===== src/rtl/masked_sbox_random_gen_pkg.sv =====
// Shared types, LFSR constants and step functions for the masking-randomness source.
// Pure declarations: no latency, no flow control.
package masked_sbox_random_gen_pkg;

    localparam int PRNG_STATE_WIDTH = 128;
    // Feedback taps for x^128+x^127+x^126+x^121+1, as a mask over s[127:0] (bits 127,126,125,120)
    localparam logic [PRNG_STATE_WIDTH-1:0] PRNG_TAPS = 128'hE100_0000_0000_0000_0000_0000_0000_0000;
    localparam logic [PRNG_STATE_WIDTH-1:0] PRNG_ZERO_SEED_SUB = 128'h1;
    localparam int PRNG_MAX_OUT = 256;

    typedef enum logic {
        STAGE_HPC1,
        STAGE_HPC3
    } stage_type_e;

    localparam stage_type_e DEFAULT_STAGE_TYPE = STAGE_HPC3;

    typedef enum logic [1:0] {
        ST_IDLE,
        ST_WARMUP,
        ST_RUN
    } gen_state_e;

    typedef struct packed {
        logic [PRNG_MAX_OUT-1:0]     bits;
        logic [PRNG_STATE_WIDTH-1:0] state;
    } prng_res_t;

    // Per share pair: front GF(16) multiplier 4, bv4 inverse 4, stage-4 multipliers 8; HPC1 adds an 8-bit refresh
    function automatic int num_canright_inv_random(input int num_shares, input stage_type_e stage);
        int pairs;
        pairs = num_shares * (num_shares - 1) / 2;
        return (stage == STAGE_HPC1) ? 24 * pairs : 16 * pairs;
    endfunction

    // One LFSR step: {next_state, emitted bit}
    function automatic logic [PRNG_STATE_WIDTH:0] prng_step(input logic [PRNG_STATE_WIDTH-1:0] s);
        return {s[PRNG_STATE_WIDTH-2:0], ^(s & PRNG_TAPS), s[PRNG_STATE_WIDTH-1]};
    endfunction

    function automatic prng_res_t prng_steps(input logic [PRNG_STATE_WIDTH-1:0] state, input int n);
        prng_res_t r;
        logic [PRNG_STATE_WIDTH:0] st;
        r.state = state;
        r.bits  = '0;
        for (int i = 0; i < PRNG_MAX_OUT; i++) begin
            if (i < n) begin
                st         = prng_step(r.state);
                r.state    = st[PRNG_STATE_WIDTH:1];
                r.bits[i]  = st[0];
            end
        end
        return r;
    endfunction

endpackage


===== src/rtl/masked_sbox_random_gen_if.sv =====
// Seed / randomness bus between the generator and its seed source and consumer.
// Signal bundle only: no latency, no flow control of its own.
interface masked_sbox_random_gen_if import masked_sbox_random_gen_pkg::*; #(
    parameter int NUM_RANDOM = 16
);
    logic [PRNG_STATE_WIDTH-1:0] in_seed;
    logic                        in_seed_valid;
    logic                        out_seed_ready;
    logic                        in_enable;
    logic [NUM_RANDOM-1:0]       out_random;
    logic                        out_random_valid;
    logic                        out_reseed_req;

    modport master (
        output in_seed, in_seed_valid, in_enable,
        input  out_seed_ready, out_random, out_random_valid, out_reseed_req
    );

    modport slave (
        input  in_seed, in_seed_valid, in_enable,
        output out_seed_ready, out_random, out_random_valid, out_reseed_req
    );
endinterface


===== src/rtl/masked_sbox_random_gen_lfsr.sv =====
// Unrolled 128-bit Fibonacci LFSR: STEPS steps of next state plus the bits emitted on the way.
// Purely combinational, no flow control.
module prng_lfsr128_unrolled import masked_sbox_random_gen_pkg::*; #(
    parameter int STEPS = 16
) (
    input  logic [PRNG_STATE_WIDTH-1:0] state_i,
    output logic [PRNG_STATE_WIDTH-1:0] next_state_o,
    output logic [STEPS-1:0]            word_o
);
    logic [PRNG_STATE_WIDTH-1:0] s;

    always_comb begin
        s      = state_i;
        word_o = '0;
        for (int i = 0; i < STEPS; i++) begin
            {s, word_o[i]} = prng_step(s);
        end
        next_state_o = s;
    end
endmodule


===== src/rtl/masked_sbox_random_gen.sv =====
// Seeded, warm-up-gated masking-randomness source; out_random is a direct view of the LFSR state register.
// Valid WARMUP_CYCLES edges after seed accept; a word is replaced on the edge after in_enable, else held.
module masked_sbox_random_gen import masked_sbox_random_gen_pkg::*; #(
    parameter int          NUM_SHARES      = 2,
    parameter stage_type_e STAGE_TYPE      = DEFAULT_STAGE_TYPE,
    parameter int          NUM_RANDOM      = num_canright_inv_random(NUM_SHARES, STAGE_TYPE),
    parameter int          WARMUP_CYCLES   = 16,
    parameter int          RESEED_INTERVAL = 0
) (
    input logic                     in_clock,
    input logic                     in_reset,
    masked_sbox_random_gen_if.slave bus
);
    localparam int WCNT_W = (WARMUP_CYCLES > 0) ? $clog2(WARMUP_CYCLES + 1) : 1;
    localparam int RCNT_W = (RESEED_INTERVAL > 0) ? $clog2(RESEED_INTERVAL + 1) : 1;

    gen_state_e                  state_q, state_d;
    logic [PRNG_STATE_WIDTH-1:0] lfsr_q, lfsr_d, lfsr_adv, seed_fix;
    logic [WCNT_W-1:0]           wcnt_q, wcnt_d;
    logic [RCNT_W-1:0]           rcnt_q, rcnt_d;
    logic [NUM_RANDOM-1:0]       word;
    logic                        seed_rdy, rnd_vld, seed_acc;

    prng_lfsr128_unrolled #(.STEPS(NUM_RANDOM)) u_lfsr (
        .state_i      (lfsr_q),
        .next_state_o (lfsr_adv),
        .word_o       (word)
    );

    // An all-zero state would lock the LFSR forever
    assign seed_fix = (bus.in_seed == '0) ? PRNG_ZERO_SEED_SUB : bus.in_seed;

    always_comb begin
        state_d  = state_q;
        lfsr_d   = lfsr_q;
        wcnt_d   = wcnt_q;
        rcnt_d   = rcnt_q;
        seed_rdy = 1'b0;
        rnd_vld  = 1'b0;
        unique case (state_q)
            ST_IDLE: begin
                seed_rdy = 1'b1;
            end
            ST_WARMUP: begin
                lfsr_d = lfsr_adv;
                wcnt_d = wcnt_q + 1'b1;
                if (int'(wcnt_q) + 1 >= WARMUP_CYCLES) begin
                    state_d = ST_RUN;
                end
            end
            ST_RUN: begin
                seed_rdy = 1'b1;
                rnd_vld  = 1'b1;
                if (bus.in_enable) begin
                    lfsr_d = lfsr_adv;
                    if ((RESEED_INTERVAL != 0) && (int'(rcnt_q) < RESEED_INTERVAL)) begin
                        rcnt_d = rcnt_q + 1'b1;
                    end
                end
            end
            default: begin
                state_d = ST_IDLE;
            end
        endcase

        // A seed load takes priority over any advance in the same cycle
        seed_acc = bus.in_seed_valid & seed_rdy;
        if (seed_acc) begin
            lfsr_d  = seed_fix;
            wcnt_d  = '0;
            rcnt_d  = '0;
            state_d = (WARMUP_CYCLES == 0) ? ST_RUN : ST_WARMUP;
        end
    end

    always_ff @(posedge in_clock or posedge in_reset) begin
        if (in_reset) begin
            state_q <= ST_IDLE;
            lfsr_q  <= '0;
            wcnt_q  <= '0;
            rcnt_q  <= '0;
        end else begin
            state_q <= state_d;
            lfsr_q  <= lfsr_d;
            wcnt_q  <= wcnt_d;
            rcnt_q  <= rcnt_d;
        end
    end

    assign bus.out_random       = word;
    assign bus.out_random_valid = rnd_vld;
    assign bus.out_seed_ready   = seed_rdy;
    assign bus.out_reseed_req   = (RESEED_INTERVAL != 0) && (int'(rcnt_q) == RESEED_INTERVAL)
                                  && (state_q == ST_RUN);
endmodule


===== src/flat_wrapper.sv =====
// flat-port wrapper written by rule: the top's interface ports become plain ports
module masked_sbox_random_gen_flat import masked_sbox_random_gen_pkg::*;
#(
    parameter int          NUM_SHARES      = 2,
    parameter stage_type_e STAGE_TYPE      = DEFAULT_STAGE_TYPE,
    parameter int          NUM_RANDOM      = num_canright_inv_random(NUM_SHARES, STAGE_TYPE),
    parameter int          WARMUP_CYCLES   = 16,
    parameter int          RESEED_INTERVAL = 0
)
  (in_clock, in_reset, bus_in_seed, bus_in_seed_valid, bus_in_enable, bus_out_seed_ready, bus_out_random, bus_out_random_valid, bus_out_reseed_req);
  masked_sbox_random_gen_if #(.NUM_RANDOM(NUM_RANDOM)) bus_i ();
  input logic in_clock;
  input logic in_reset;
  input wire logic [$bits(bus_i.in_seed)-1:0] bus_in_seed;
  input wire logic [$bits(bus_i.in_seed_valid)-1:0] bus_in_seed_valid;
  input wire logic [$bits(bus_i.in_enable)-1:0] bus_in_enable;
  output wire logic [$bits(bus_i.out_seed_ready)-1:0] bus_out_seed_ready;
  output wire logic [$bits(bus_i.out_random)-1:0] bus_out_random;
  output wire logic [$bits(bus_i.out_random_valid)-1:0] bus_out_random_valid;
  output wire logic [$bits(bus_i.out_reseed_req)-1:0] bus_out_reseed_req;
  assign bus_i.in_seed = bus_in_seed;
  assign bus_i.in_seed_valid = bus_in_seed_valid;
  assign bus_i.in_enable = bus_in_enable;
  assign bus_out_seed_ready = bus_i.out_seed_ready;
  assign bus_out_random = bus_i.out_random;
  assign bus_out_random_valid = bus_i.out_random_valid;
  assign bus_out_reseed_req = bus_i.out_reseed_req;
  masked_sbox_random_gen #(.NUM_SHARES(NUM_SHARES), .STAGE_TYPE(STAGE_TYPE), .NUM_RANDOM(NUM_RANDOM), .WARMUP_CYCLES(WARMUP_CYCLES), .RESEED_INTERVAL(RESEED_INTERVAL)) u_core (.in_clock(in_clock), .in_reset(in_reset), .bus(bus_i));
endmodule

===== config.mk =====
export PLATFORM = asap7
export DESIGN_NAME = masked_sbox_random_gen_flat
export DESIGN_NICKNAME = d
export VERILOG_FILES = /design/src/rtl/masked_sbox_random_gen_pkg.sv /design/src/rtl/masked_sbox_random_gen_if.sv /design/src/rtl/masked_sbox_random_gen_lfsr.sv /design/src/rtl/masked_sbox_random_gen.sv /design/src/flat_wrapper.sv
export SDC_FILE = /design/constraint.sdc
export NUM_CORES = 1
export LEC_CHECK = 0
export ABC_AREA = 1
export BUFFER_PORTS_ARGS = -buffer_cell BUFx2_ASAP7_75t_R
export CELL_PAD_IN_SITES_DETAIL_PLACEMENT = 0
export CELL_PAD_IN_SITES_GLOBAL_PLACEMENT = 1
export CORE_UTILIZATION = 46
export CORNER = WC
export CTS_CLUSTER_DIAMETER = 5
export DETAILED_ROUTE_END_ITERATION = 12
export PLACE_DENSITY_LB_ADDON = 0.1
export SKIP_CTS_REPAIR_TIMING = 1
export SLEW_MARGIN = 20
export SYNTH_ARGS = -nofsm -noshare
export SYNTH_HDL_FRONTEND = slang
export SYNTH_SLANG_ARGS = --single-unit

===== constraint.sdc =====
# times in ps, capacitances in fF
create_clock -name in_clock -period 860 [get_ports in_clock]
set_clock_uncertainty 20 [all_clocks]
set_input_delay 43 -clock in_clock [delete_from_list [all_inputs] [get_ports in_clock]]
set_output_delay 43 -clock in_clock [all_outputs]
set_load 0.5 [all_outputs]

Yosys cells after proc, flatten, opt, wreduce, memory -nomap -nowiden. Cells that the tools add are included.

Equal/unequal tests: 5. Multiply operators: 0. Div/mod/pow operators: 0. $lt $le $gt $ge: 1. $add $sub $neg: 2. Reductions and logical operators: 23. Shifts and indexed selects: 0. Bitwise operators: 1. Muxes and demuxes: 11.

Operators by type and width (number): XOR reduction 128 bit (16); 2-to-1 mux 128 bit (3); case mux 128 bit (2 select lines) (1); logical NOT 128 bit (1); greater-or-equal comparator 32 x 6 -> 1 bit (second input constant) (1); 2-to-1 mux 5 bit (2); adder 5 x 1 -> 6 bit (second input constant) (1); adder 5 x 1 -> 5 bit (second input constant) (1); 2-to-1 mux 2 bit (2); case mux 2 bit (2 select lines) (1); AND reduction 2 bit (2); != test 3 x 1 -> 1 bit (second input constant) (1); != test 3 x 2 -> 1 bit (second input constant) (1); nonzero test 3 bit (1); == test 2 x 1 -> 1 bit (second input constant) (1); == test 2 bit (second input constant) (1); logical NOT 2 bit (1); 2-to-1 mux 1 bit (2); != test 2 x 1 -> 1 bit (second input constant) (1); nonzero test 2 bit (1); OR reduction 2 bit (1); AND 1 bit (1).

Word-level logic and storage cells: 46. Bits in registers: 135. Output and inout port bits: 19. Input port bits: 132. Memories: 0. Bits in latches: 0. Bits in read-only memories: 0. RAM bits: 0.

Depth between registers and ports, before layout. Gate-level depths: netlist (run 1).

Depth after elaboration: 6. Mapped depth: 9.

By module. Synthesis (run 1) repeated with hierarchy kept, for this count alone.

Cell total of the unflattened synthesis: 1196. Area, all modules: 139.633 um2.

By module, submodules not included: masked_sbox_random_gen (instances 1, area each 123.420 um2, cells an instance 1027); prng_lfsr128_unrolled (instances 1, area each 16.213 um2, cells an instance 169).

Worst setup path before layout (run 1). OpenSTA, ideal clock, no wires.

Kind: reg-to-reg. From: register u_core.state_q[0]. To: register u_core.lfsr_q[35]. Period minus slack after synthesis: 460.7 ps. Setup slack: 399.3 ps. Arrival: 402.9 ps. Library setup time: 37.8 ps. Stages on the path, launching flop included: 9. Buffers on the path: 2. Path through: DFFASRHQNx1 -> AND2x4 -> NOR2x2 -> AND2x4 -> INVx3 -> BUFx6f -> BUFx3 -> OA211x2 -> AOI21x1.

Cells in the longest elaborated chain, start to end: 6.

RTL lines: from (decl) (RTL line masked_sbox_random_gen.sv:17) `gen_state_e state_q, state_d;`; from (signal assigned) (RTL line masked_sbox_random_gen.sv:83) `state_q <= state_d;`; == test 2 bit / logical NOT 2 bit (equally long branches) (RTL line masked_sbox_random_gen.sv:40) `unique case (state_q)`; OR reduction 2 bit (no source line); 2-to-1 mux 1 bit (RTL line masked_sbox_random_gen.sv:40); AND 1 bit (RTL line masked_sbox_random_gen.sv:67) `seed_acc = bus.in_seed_valid & seed_rdy;`; != test 3 x 2 -> 1 bit (no source line) / nonzero test 3 bit (equally long branches); AND reduction 2 bit (no source line); to (signal assigned) (RTL line masked_sbox_random_gen.sv:84) `lfsr_q <= lfsr_d;`; to (decl) (RTL line masked_sbox_random_gen.sv:18) `logic [PRNG_STATE_WIDTH-1:0] lfsr_q, lfsr_d, lfsr_adv, seed_fix;`.

Parallel ways exist; a longest one is shown, timed or not. A chain may end at the register's enable or synchronous reset.

Worst setup path in the final report (run 1).
From: register u_core.state_q[0]. To: register u_core.lfsr_q[1].

The elaborated chain is that of the path after synthesis.

==> results of run 1 <==
-- flip-flops by register name, indices dropped and copies added, names as in the netlist --
name and flops:
u_core.lfsr_q 128, u_core.state_q 2, u_core.wcnt_q 5
-- placed cells by master (no fill, tap or decap), types with 9 or more instances in the layout --
master / synthesis / routed
AND3x1: 12 / 12
AO21x1: 32 / 32
AO22x1: 10 / 10
AOI21x1: 105 / 105
BUFx10: 0 / 17
BUFx2: 54 / 396
DFFASRHQNx1: 135 / 135
INVx1: 34 / 33
NAND2x1: 147 / 147
NOR2x1: 100 / 100
OA211x2: 102 / 102
OA21x2: 9 / 9
TIEHIx1: 1 / 135
XOR2x2: 41 / 41
-- stage by stage --
| stage | instance area (um^2) | power, uW | hold slack [ps] | util | setup WS [ps] |
|---|---|---|---|---|---|
| 2_1_floorplan | 125 | 795 | 33.6 | - | 154 |
| 3_3_place_gp | 136 | 869 | 61.1 | 0.533 | 172 |
| 3_5_place_dp | 136 | 873 | 62.6 | 0.533 | 166 |
| 4_1_cts | 142 | 1020 | -68.4 | 0.556 | 161 |
| 5_1_grt | 160 | 1090 | -29.6 | 0.628 | 108 |
| 6_report | 160 | 1050 | -26.4 | 0.628 | 126 |
-- per-layer routing --
layer  share of wire  vias up  track usage
M5             0.033        2       0.0279
M7                 0        -            0
M4              0.10      109       0.0290
M3              0.49      681        0.215
M1                 -     3646            -
M2              0.38     5439        0.284
M6                 0        0            0
-- final timing paths --
path | cells after the start | slack [ps] | startpoint | endpoint
setup / recovery | 8 | 126 | u_core.state_q[0] | u_core.lfsr_q[1]
hold / removal | 4 | -26 | bus_in_seed[122] | u_core.lfsr_q[122]
setup reg to reg | 8 | 126 | u_core.state_q[0] | u_core.lfsr_q[1]
hold reg to reg | 1 | 62 | u_core.lfsr_q[48] | u_core.lfsr_q[48]
max in group asynchronous | 8 | 591 | in_reset | u_core.lfsr_q[105]
min in group asynchronous | 5 | 13 | in_reset | u_core.lfsr_q[15]
-- Yosys cell counts, drive strengths merged --
cell type    n
TIEHI        1
BUF         60
AOI21      105
XOR2        41
DFFASRHQN  135
AO21        32
OA211      102
OA21         9
NOR2       103
NAND2      147
OAI21        7
AND2         5
TIELO        1
AO22        10
AO32         2
AND3        12
OAI22        7
XNOR2        1
OR3          4
INV         37
-- power groups by stage --
stage,Clock [uW],Sequential [uW],Combinational (uW)
detailed placement,0,345,528
global route,153,347,587
global placement,0,345,524
CTS,148,342,529
floorplan,0,329,466
finish,147,343,562
-- worst max-delay path, delay by kind of cell (launching register included) --
kind	cells	cell delay, ps
AO/OA/AOI/OAI	2	75
flip-flops	1	119
buffers and inverters	3	209
AND/OR/NAND/NOR	3	241
-- cell families after synthesis --
kind of cell / Yosys count / share of synthesized area
AO/OA/AOI/OAI: 274 / 0.262
AND/OR/NAND/NOR: 271 / 0.201
flip-flops: 135 / 0.428
buffers and inverters: 97 / 0.0520
XOR/XNOR: 42 / 0.0564
other: 2 / 0.000732
-- area by class of cell --
cell class                 count  area (um^2)
multi-input combinational    587         62.0
inverter                      37         1.76
sequential                   135         51.2
clock inverter                13         1.98
fill                        1463         95.1
tap                          118         3.44
clock buffer                  19         3.75
timing repair buffer         404         30.3
tie                          136         5.95
==> impl_metrics.tcl, run 1 <==
set metrics [dict create \
    outcome "complete, but fails checks" \
    violations "hold timing" \
    drtPass1Iterations 6 \
    wl_m2_um 1240 \
    ir_drop_uv 4250 \
    cpMostUsedCell "AND2x4" \
    io_pins 151 \
    fin_nets 1450 \
    place_inst 1172 \
    drive_gt1_frac 0.452 \
    clockBufferDepth 2 \
    grt_usage 0.113 \
    crit_path_top_delay_cell "DFFASRHQNx1" \
    detail-route-antenna-nets 0 \
    clk_pin_slew_ps 24 \
    core_area_um2 255 \
    fp-row-count 59 \
    rsz0062_at_grt "false" \
    critPathLaunchType "register" \
    start_util 0.468 \
    fmax_mhz 1360 \
    clkPwrFrac 0.140 \
    pwr-share-seq 0.326 \
    cts.sinks 135 \
    synth_top_area_share 0.428 \
    routed_wl_um 3300 \
    die-area_um2 328 \
    drc 0 \
    p_leak_uw 1.44 \
    period_share 0.854 \
    worstMarginPinSlew_ps 244 \
    grt_max_degree 82 \
    finalSetupTns_ps 0 \
    wire_per_inst_um 2.28 \
    chipWidth_um 18.1 \
    area_delta_synth_final_pct 34.2 \
    gp_congestion 0.563 \
    max_cap_viol_count 0 \
    p_sw_frac 0.388 \
    synth_top_area_cell "DFFASRHQNx1" \
    finalMaxSlewViolations 0 \
    diodes 0 \
    grt_pass1_wl_um 4480 \
    cp_max_fo 76 \
    syn-instance-count 821 \
    hold_viol 17 \
    synth-seq-cells 135 \
    setup_viol 0 \
    dp_hpwl_um 2340 \
    die_h_um 18.1 \
    cts_tree "built" \
    combPwrFrac 0.534 \
    htree_levels 4 \
    vias 9877 \
    synth_seq_area_share 0.428 \
    ys_types 26 \
    yosysWarnings 1 \
    syn_area_um2 119 \
    end_kind "register" \
    synthTopCellsByArea "DFFASRHQNx1 (43%), NAND2x1 (11%), AOI21x1 (10%)" \
    insertion_delay_ps 125 \
    io_buffers 149 \
    viasPerCell 6.82 \
    dr_wl_m4_um 335 \
    p_switching_uw 408 \
    cpPeakStageDelay_ps 119 \
    p_per_area_nw_per_um2 6560 \
    worstSetupPathType "reg2reg" \
    arrival_ps 805 \
    required_ps 931 \
    syn_avg_cell_area_um2 0.145 \
    p_int_uw 643 \
    drtIter0Drc 316 \
    critical_path.cell_chain "AND2x4 -> NOR2x2 -> AND2x4 -> INVx5 -> BUFx6f -> OA21x2 -> AO22x1 -> BUFx2" \
    grt_pass1_vias 7813 \
    numCtsBuffers 17 \
    hold_slack_ps -26.4 \
    slew_headroom 0.236 \
    layoutNonFillerInstCount 1449 \
    period_needed_ps 734 \
    cts_root_buffer "BUFx4" \
    holdCritPathClass "in2reg" \
    gr-total-overflow 0 \
    route.m3.wl_um 1620 \
]
(Power assumes the default switching activity.)
==> run 2, diff against run 1 <==
- REMOVE_ABC_BUFFERS: default -> 1
- SKIP_LAST_GASP: default -> 1
==> run 2 against run 1 <==
  * The flow still finishes with violations (hold timing)
  * Non-clock buffer count decreased by 1
  * Hold slack got worse by 3.4 ps
  * Global-route usage is 0.88 points lower
  * Critical endpoint is now u_core.lfsr_q[6]
==> impl_metrics.tcl, run 2 (synthesis results as in run 1) <==
set metrics [dict create \
    cpPeakStageDelay_ps 145 \
    violations "hold timing" \
    io_pins 151 \
    clk_pin_slew_ps 25 \
    crit_path_top_delay_cell "DFFASRHQNx1" \
    holdCritPathClass "in2reg" \
    outcome "complete, but fails checks" \
    clockBufferDepth 2 \
    fmax_mhz 1400 \
    fp-row-count 59 \
    cp_max_fo 81 \
    largest_reg_flops 128 \
    worstMarginPinSlew_ps 259 \
    drtIter0Drc 197 \
    final_common_cell "BUFx2" \
    io_buffers 149 \
    fin_nets 1449 \
    insertion_delay_ps 129 \
    gr-total-overflow 0 \
    rsz0062_at_grt "false" \
    numCtsBuffers 17 \
    worstRegToRegCells 6 \
    arrival_ps 812 \
    cp_top_family "buffers and inverters" \
    vias 9881 \
    place_ws_ps 183 \
    viasPerCell 6.82 \
    setup_viol 0 \
    p_leak_uw 1.43 \
    hold_depth 4 \
    die-area_um2 328 \
    wl_m2_um 1190 \
    diodes 0 \
    finalMaxSlewViolations 0 \
    drive_gt1_frac 0.452 \
    cts_root_buffer "BUFx4" \
    ir_drop_uv 3510 \
    period_share 0.830 \
    gp_congestion 0.555 \
    route.m3.wl_um 1470 \
    start_util 0.468 \
    final_util 0.625 \
    period_needed_ps 714 \
    grt_pass1_wl_um 4230 \
    cts_tree "built" \
    max_cap_viol_count 0 \
    detail-route-antenna-nets 0 \
    chipWidth_um 18.1 \
    hp-start "bus_in_seed[47]" \
    dp_hpwl_um 2070 \
    drc 0 \
    finalSetupTns_ps 0 \
    die_h_um 18.1 \
    routed_wl_um 3020 \
    required_ps 958 \
    top_regs "u_core.lfsr_q: 128 flops, u_core.wcnt_q: 5 flops, u_core.state_q: 2 flops" \
    grt_max_degree 90 \
    grt_pass1_vias 7657 \
    end_kind "register" \
    rr_startpoint "u_core.state_q[0]" \
    wire_per_inst_um 2.08 \
    hold_slack_ps -29.8 \
    regMostFlops "u_core.lfsr_q" \
    cts.sinks 135 \
    area_delta_synth_final_pct 33.6 \
    p_total_uw 1040 \
    timing.final.ws_setup_ps 146 \
    reg2reg_slack_ps 146 \
    whs_endpoint "u_core.lfsr_q[47]" \
    hold_viol 17 \
    htree_levels 4 \
    worstSetupPathType "reg2reg" \
    slew_headroom 0.192 \
    dr_wl_m4_um 284 \
    path_buf_inv 3 \
    critPathLaunchType "register" \
    final_cell_mix "BUFx2 (395), NAND2x1 (147), DFFASRHQNx1 (135), TIEHIx1 (135), AOI21x1 (105)" \
    regToRegEndpoint "u_core.lfsr_q[6]" \
    p_per_area_nw_per_um2 6540 \
    drtPass1Iterations 3 \
    critical_path.cell_chain "AND2x4 -> BUFx6f -> INVx2 -> OA21x2 -> AO22x1 -> BUFx2" \
    grt_usage 0.104 \
    core_area_um2 255 \
]
## run 2: changes by cell type in the layout (fill, tap and decap cells not counted), moves of 2 or more
cell / delta
INVx6: -3
INVx4: +2
BUFx16f: -2
CKINVDCx5p33: -2
BUFx12f: +2
## run 2: stage by stage
stage / hold slack [ps] / area, um^2 / cells
5_1_grt: -32.3 / 160 / 1448
6_report: -29.8 / 160 / 1448
3_3_place_gp: 61.7 / 136 / 1171
2_1_floorplan: 35.6 / 121 / 895
3_5_place_dp: 62.2 / 136 / 1171
4_1_cts: -62.8 / 141 / 1203
## run 2: worst max-delay path by stage
stage / to / slack, ps / start / depth (start not counted)
after floorplan: u_core.lfsr_q[1] / -322 / u_core.state_q[0] / 6
after global placement: u_core.lfsr_q[8] / 194 / u_core.state_q[0] / 7
after global routing: u_core.lfsr_q[6] / 132 / u_core.state_q[0] / 8
after CTS: u_core.lfsr_q[6] / 181 / u_core.state_q[0] / 7
after detailed placement: u_core.lfsr_q[8] / 183 / u_core.state_q[0] / 7
final: u_core.lfsr_q[6] / 146 / u_core.state_q[0] / 6
## run 2: worst min-delay path: stages
cell	delay [ps]
BUFx2	26
NAND2x1	17
OA211x2	39
AOI21x1	14
## run 2: power breakdown
part / switching (uW) / leakage, uW / internal (uW)
Sequential: 71.1 / 0.343 / 270
Combinational: 258 / 0.992 / 300
Clock: 64.9 / 0.0969 / 78.1
Total: 394 / 1.43 / 648
## run 2: routing by layer
layer  vias up  share of wire  track usage
M1        3644              -            -
M2        5536           0.39        0.263
M3         602           0.49        0.196
M4          99          0.094       0.0301
M5           0          0.027       0.0235
M6           0              0            0
M7           -              0            0
## run 2: final cells by class
| cell class | count | area [um^2] |
|---|---|---|
| timing repair buffer | 403 | 30.2 |
| inverter | 37 | 1.78 |
| fill | 1452 | 95.8 |
| clock inverter | 12 | 1.34 |
| tie | 136 | 5.95 |
| multi-input combinational | 587 | 62.0 |
| tap | 118 | 3.44 |
| clock buffer | 20 | 3.82 |
| sequential | 135 | 51.2 |
==> run 3, diff against run 2 <==
- ABC_AREA: 1 -> 0
- clock period: 860 -> 720 ps (I/O delays scaled with it)
==> run 3 against run 2 <==
  * Clock-buffer cell count up 1
  * Cell count down 6.8%
  * Area after synthesis down 6.8%
  * The run still ends with hold timing unresolved
  * Worst setup slack better by 7.6 ps
  * Largest power group unchanged
==> impl_metrics.tcl, run 3 <==
set metrics [dict create \
    cpPeakStageDelay_ps 129 \
    cts_root_buffer "BUFx4" \
    syn_avg_cell_area_um2 0.154 \
    drtIter0Drc 220 \
    stdcell_area_um2 153 \
    hold_viol 21 \
    reg2reg_slack_ps 154 \
    fmax_mhz 1770 \
    setup_viol 0 \
    p_leak_uw 1.39 \
    chipWidth_um 17.6 \
    violations "hold timing" \
    ys_types 26 \
    worstRegToRegCells 7 \
    cts_tree "built" \
    syn-instance-count 723 \
    slew_headroom 0.373 \
    crit_path_top_delay_cell "DFFASRHQNx1" \
    hold_depth 4 \
    final_cell_mix "BUFx2 (381), DFFASRHQNx1 (135), TIEHIx1 (135)" \
    io_pins 151 \
    regToRegEndpoint "u_core.lfsr_q[36]" \
    drtPass1Iterations 4 \
    critPathLaunchType "register" \
    max_cap_viol_count 0 \
    regMostFlops "u_core.lfsr_q" \
    arrival_ps 636 \
    outcome "complete, but fails checks" \
    clockBufferDepth 2 \
    ir_drop_uv 3820 \
    start_util 0.467 \
    cp_top_family "compound AO/OA/AOI/OAI gates" \
    detail-route-antenna-nets 0 \
    pwr-share-seq 0.320 \
    synth_top_area_share 0.460 \
    rsz0062_at_grt "false" \
    final_common_cell "BUFx2" \
    routed_wl_um 3070 \
    holdCritPathClass "in2reg" \
    period_needed_ps 566 \
    insertion_delay_ps 124 \
    synth_seq_area_share 0.460 \
    p_int_uw 822 \
    yosysMostFrequentCell "DFFASRHQNx1" \
    core_area_um2 239 \
    drive_gt1_frac 0.502 \
    fp-row-count 57 \
    largest_reg_flops 128 \
    fin_nets 1355 \
    synth_ff_type "DFFASRHQNx1" \
    finalMaxSlewViolations 0 \
    syn_area_um2 111 \
    finalSetupTns_ps 0 \
    critical_path.cell_chain "INVx2 -> AND2x4 -> AO21x2 -> BUFx6f -> OA211x2 -> AOI21x1 -> BUFx2" \
    async_reset_ff_frac 1.00 \
    whs_endpoint "u_core.lfsr_q[58]" \
    multi_input_area_um2 54.0 \
    end_kind "register" \
    clk_pin_slew_ps 23 \
    wire_per_inst_um 2.27 \
    synth_common_cells "DFFASRHQNx1 (135), NAND2x1 (130), OA211x2 (127), AOI21x1 (112), BUFx2 (55)" \
    path_buf_inv 3 \
    fillers 1242 \
    worstMarginPinSlew_ps 201 \
    clkPwrFrac 0.135 \
    htree_levels 4 \
    vias 9436 \
    dp_hpwl_um 2200 \
    timing.final.ws_setup_ps 154 \
    p_sw_frac 0.373 \
    area_delta_synth_final_pct 37.0 \
    required_ps 790 \
    viasPerCell 6.99 \
    synthTopCellsByArea "DFFASRHQNx1 (46%), OA211x2 (13%), AOI21x1 (12%)" \
    seq_area_um2 51.2 \
    numCtsBuffers 17 \
    gr-total-overflow 0 \
    rr_startpoint "u_core.state_q[0]" \
    gp_congestion 0.575 \
    hp-start "bus_in_seed[58]" \
    place_inst 1087 \
    combPwrFrac 0.545 \
    grt_pass1_vias 7800 \
    worstSetupPathType "reg2reg" \
    io_buffers 149 \
    cts.sinks 135 \
    p_switching_uw 489 \
    synth_top_area_cell "DFFASRHQNx1" \
    p_per_area_nw_per_um2 8600 \
    diodes 0 \
    hold_slack_ps -34.6 \
    yosysWarnings 1 \
    period_share 0.786 \
    grt_max_degree 64 \
    layoutNonFillerInstCount 1350 \
    grt_usage 0.113 \
    synth-seq-cells 135 \
    die_h_um 17.6 \
    place_area_um2 130 \
    cp_max_fo 36 \
    place_ws_ps 169 \
    grt_pass1_wl_um 4300 \
    drc 0 \
    top_regs "u_core.lfsr_q: 128 flops, u_core.wcnt_q: 5 flops, u_core.state_q: 2 flops" \
    die-area_um2 308 \
]
==> run 3: worst max-delay path by stage <==
stage | startpoint | cells past startpoint | to | slack [ps]
finish | u_core.state_q[0] | 7 | u_core.lfsr_q[36] | 154
detailed placement | u_core.state_q[0] | 5 | u_core.lfsr_q[88] | 169
global route | u_core.state_q[0] | 7 | u_core.lfsr_q[63] | 144
floorplan | u_core.state_q[0] | 4 | u_core.lfsr_q[0] | -437
CTS | u_core.state_q[0] | 5 | u_core.lfsr_q[88] | 166
global placement | u_core.state_q[0] | 5 | u_core.lfsr_q[96] | 182
==> run 3: per-stage QoR <==
step / utilization / hold slack [ps] / total power, uW
floorplan: - / 29.0 / 1000
global placement: 0.543 / 61.3 / 1100
detailed placement: 0.546 / 48.2 / 1110
CTS: 0.568 / -89.2 / 1280
global route: 0.640 / -37.1 / 1360
finish: 0.640 / -34.6 / 1310
==> run 3: power groups by stage <==
| stage | clock, uW | sequential [uW] | combinational, uW |
|---|---|---|---|
| finish | 177 | 420 | 715 |
| global route | 183 | 426 | 746 |
| CTS | 178 | 419 | 686 |
| floorplan | 0 | 403 | 597 |
| global placement | 0 | 421 | 674 |
| detailed placement | 0 | 423 | 682 |
==> run 3: cells by family (layout without fill, tap and decap cells) <==
| family | after synthesis | after routing | share of synthesized area |
|---|---|---|---|
| other | 2 | 136 | 0.000786 |
| buffers and inverters | 96 | 475 | 0.0545 |
| flip-flops | 135 | 135 | 0.460 |
| XOR/XNOR | 43 | 43 | 0.0619 |
| AO/OA/AOI/OAI | 264 | 264 | 0.272 |
| AND/OR/NAND/NOR | 183 | 183 | 0.151 |
==> run 3: area by class of cell <==
| class | count | share of cell area |
|---|---|---|
| tie | 136 | 0.0390 |
| clock inverter | 11 | 0.00707 |
| clock buffer | 21 | 0.0270 |
| tap | 114 | 0.0218 |
| sequential | 135 | 0.335 |
| inverter | 36 | 0.0107 |
| timing repair buffer | 407 | 0.205 |
| multi-input combinational | 490 | 0.354 |
==> run 3: metal layers <==
metal	track usage	share of wire	vias up	routed length (um)
M7	0	0	-	0
M1	-	-	3436	-
M5	0.0304	0.035	0	106
M2	0.276	0.36	5237	1120
M4	0.0335	0.11	114	328
M3	0.218	0.49	649	1520
M6	0	0	0	0
==> run 3: tightest hold or removal path: cells and delay by family <==
kind,cells,cell delay (ps)
compound gates,2,50
simple gates,1,18
buf+inv,1,27
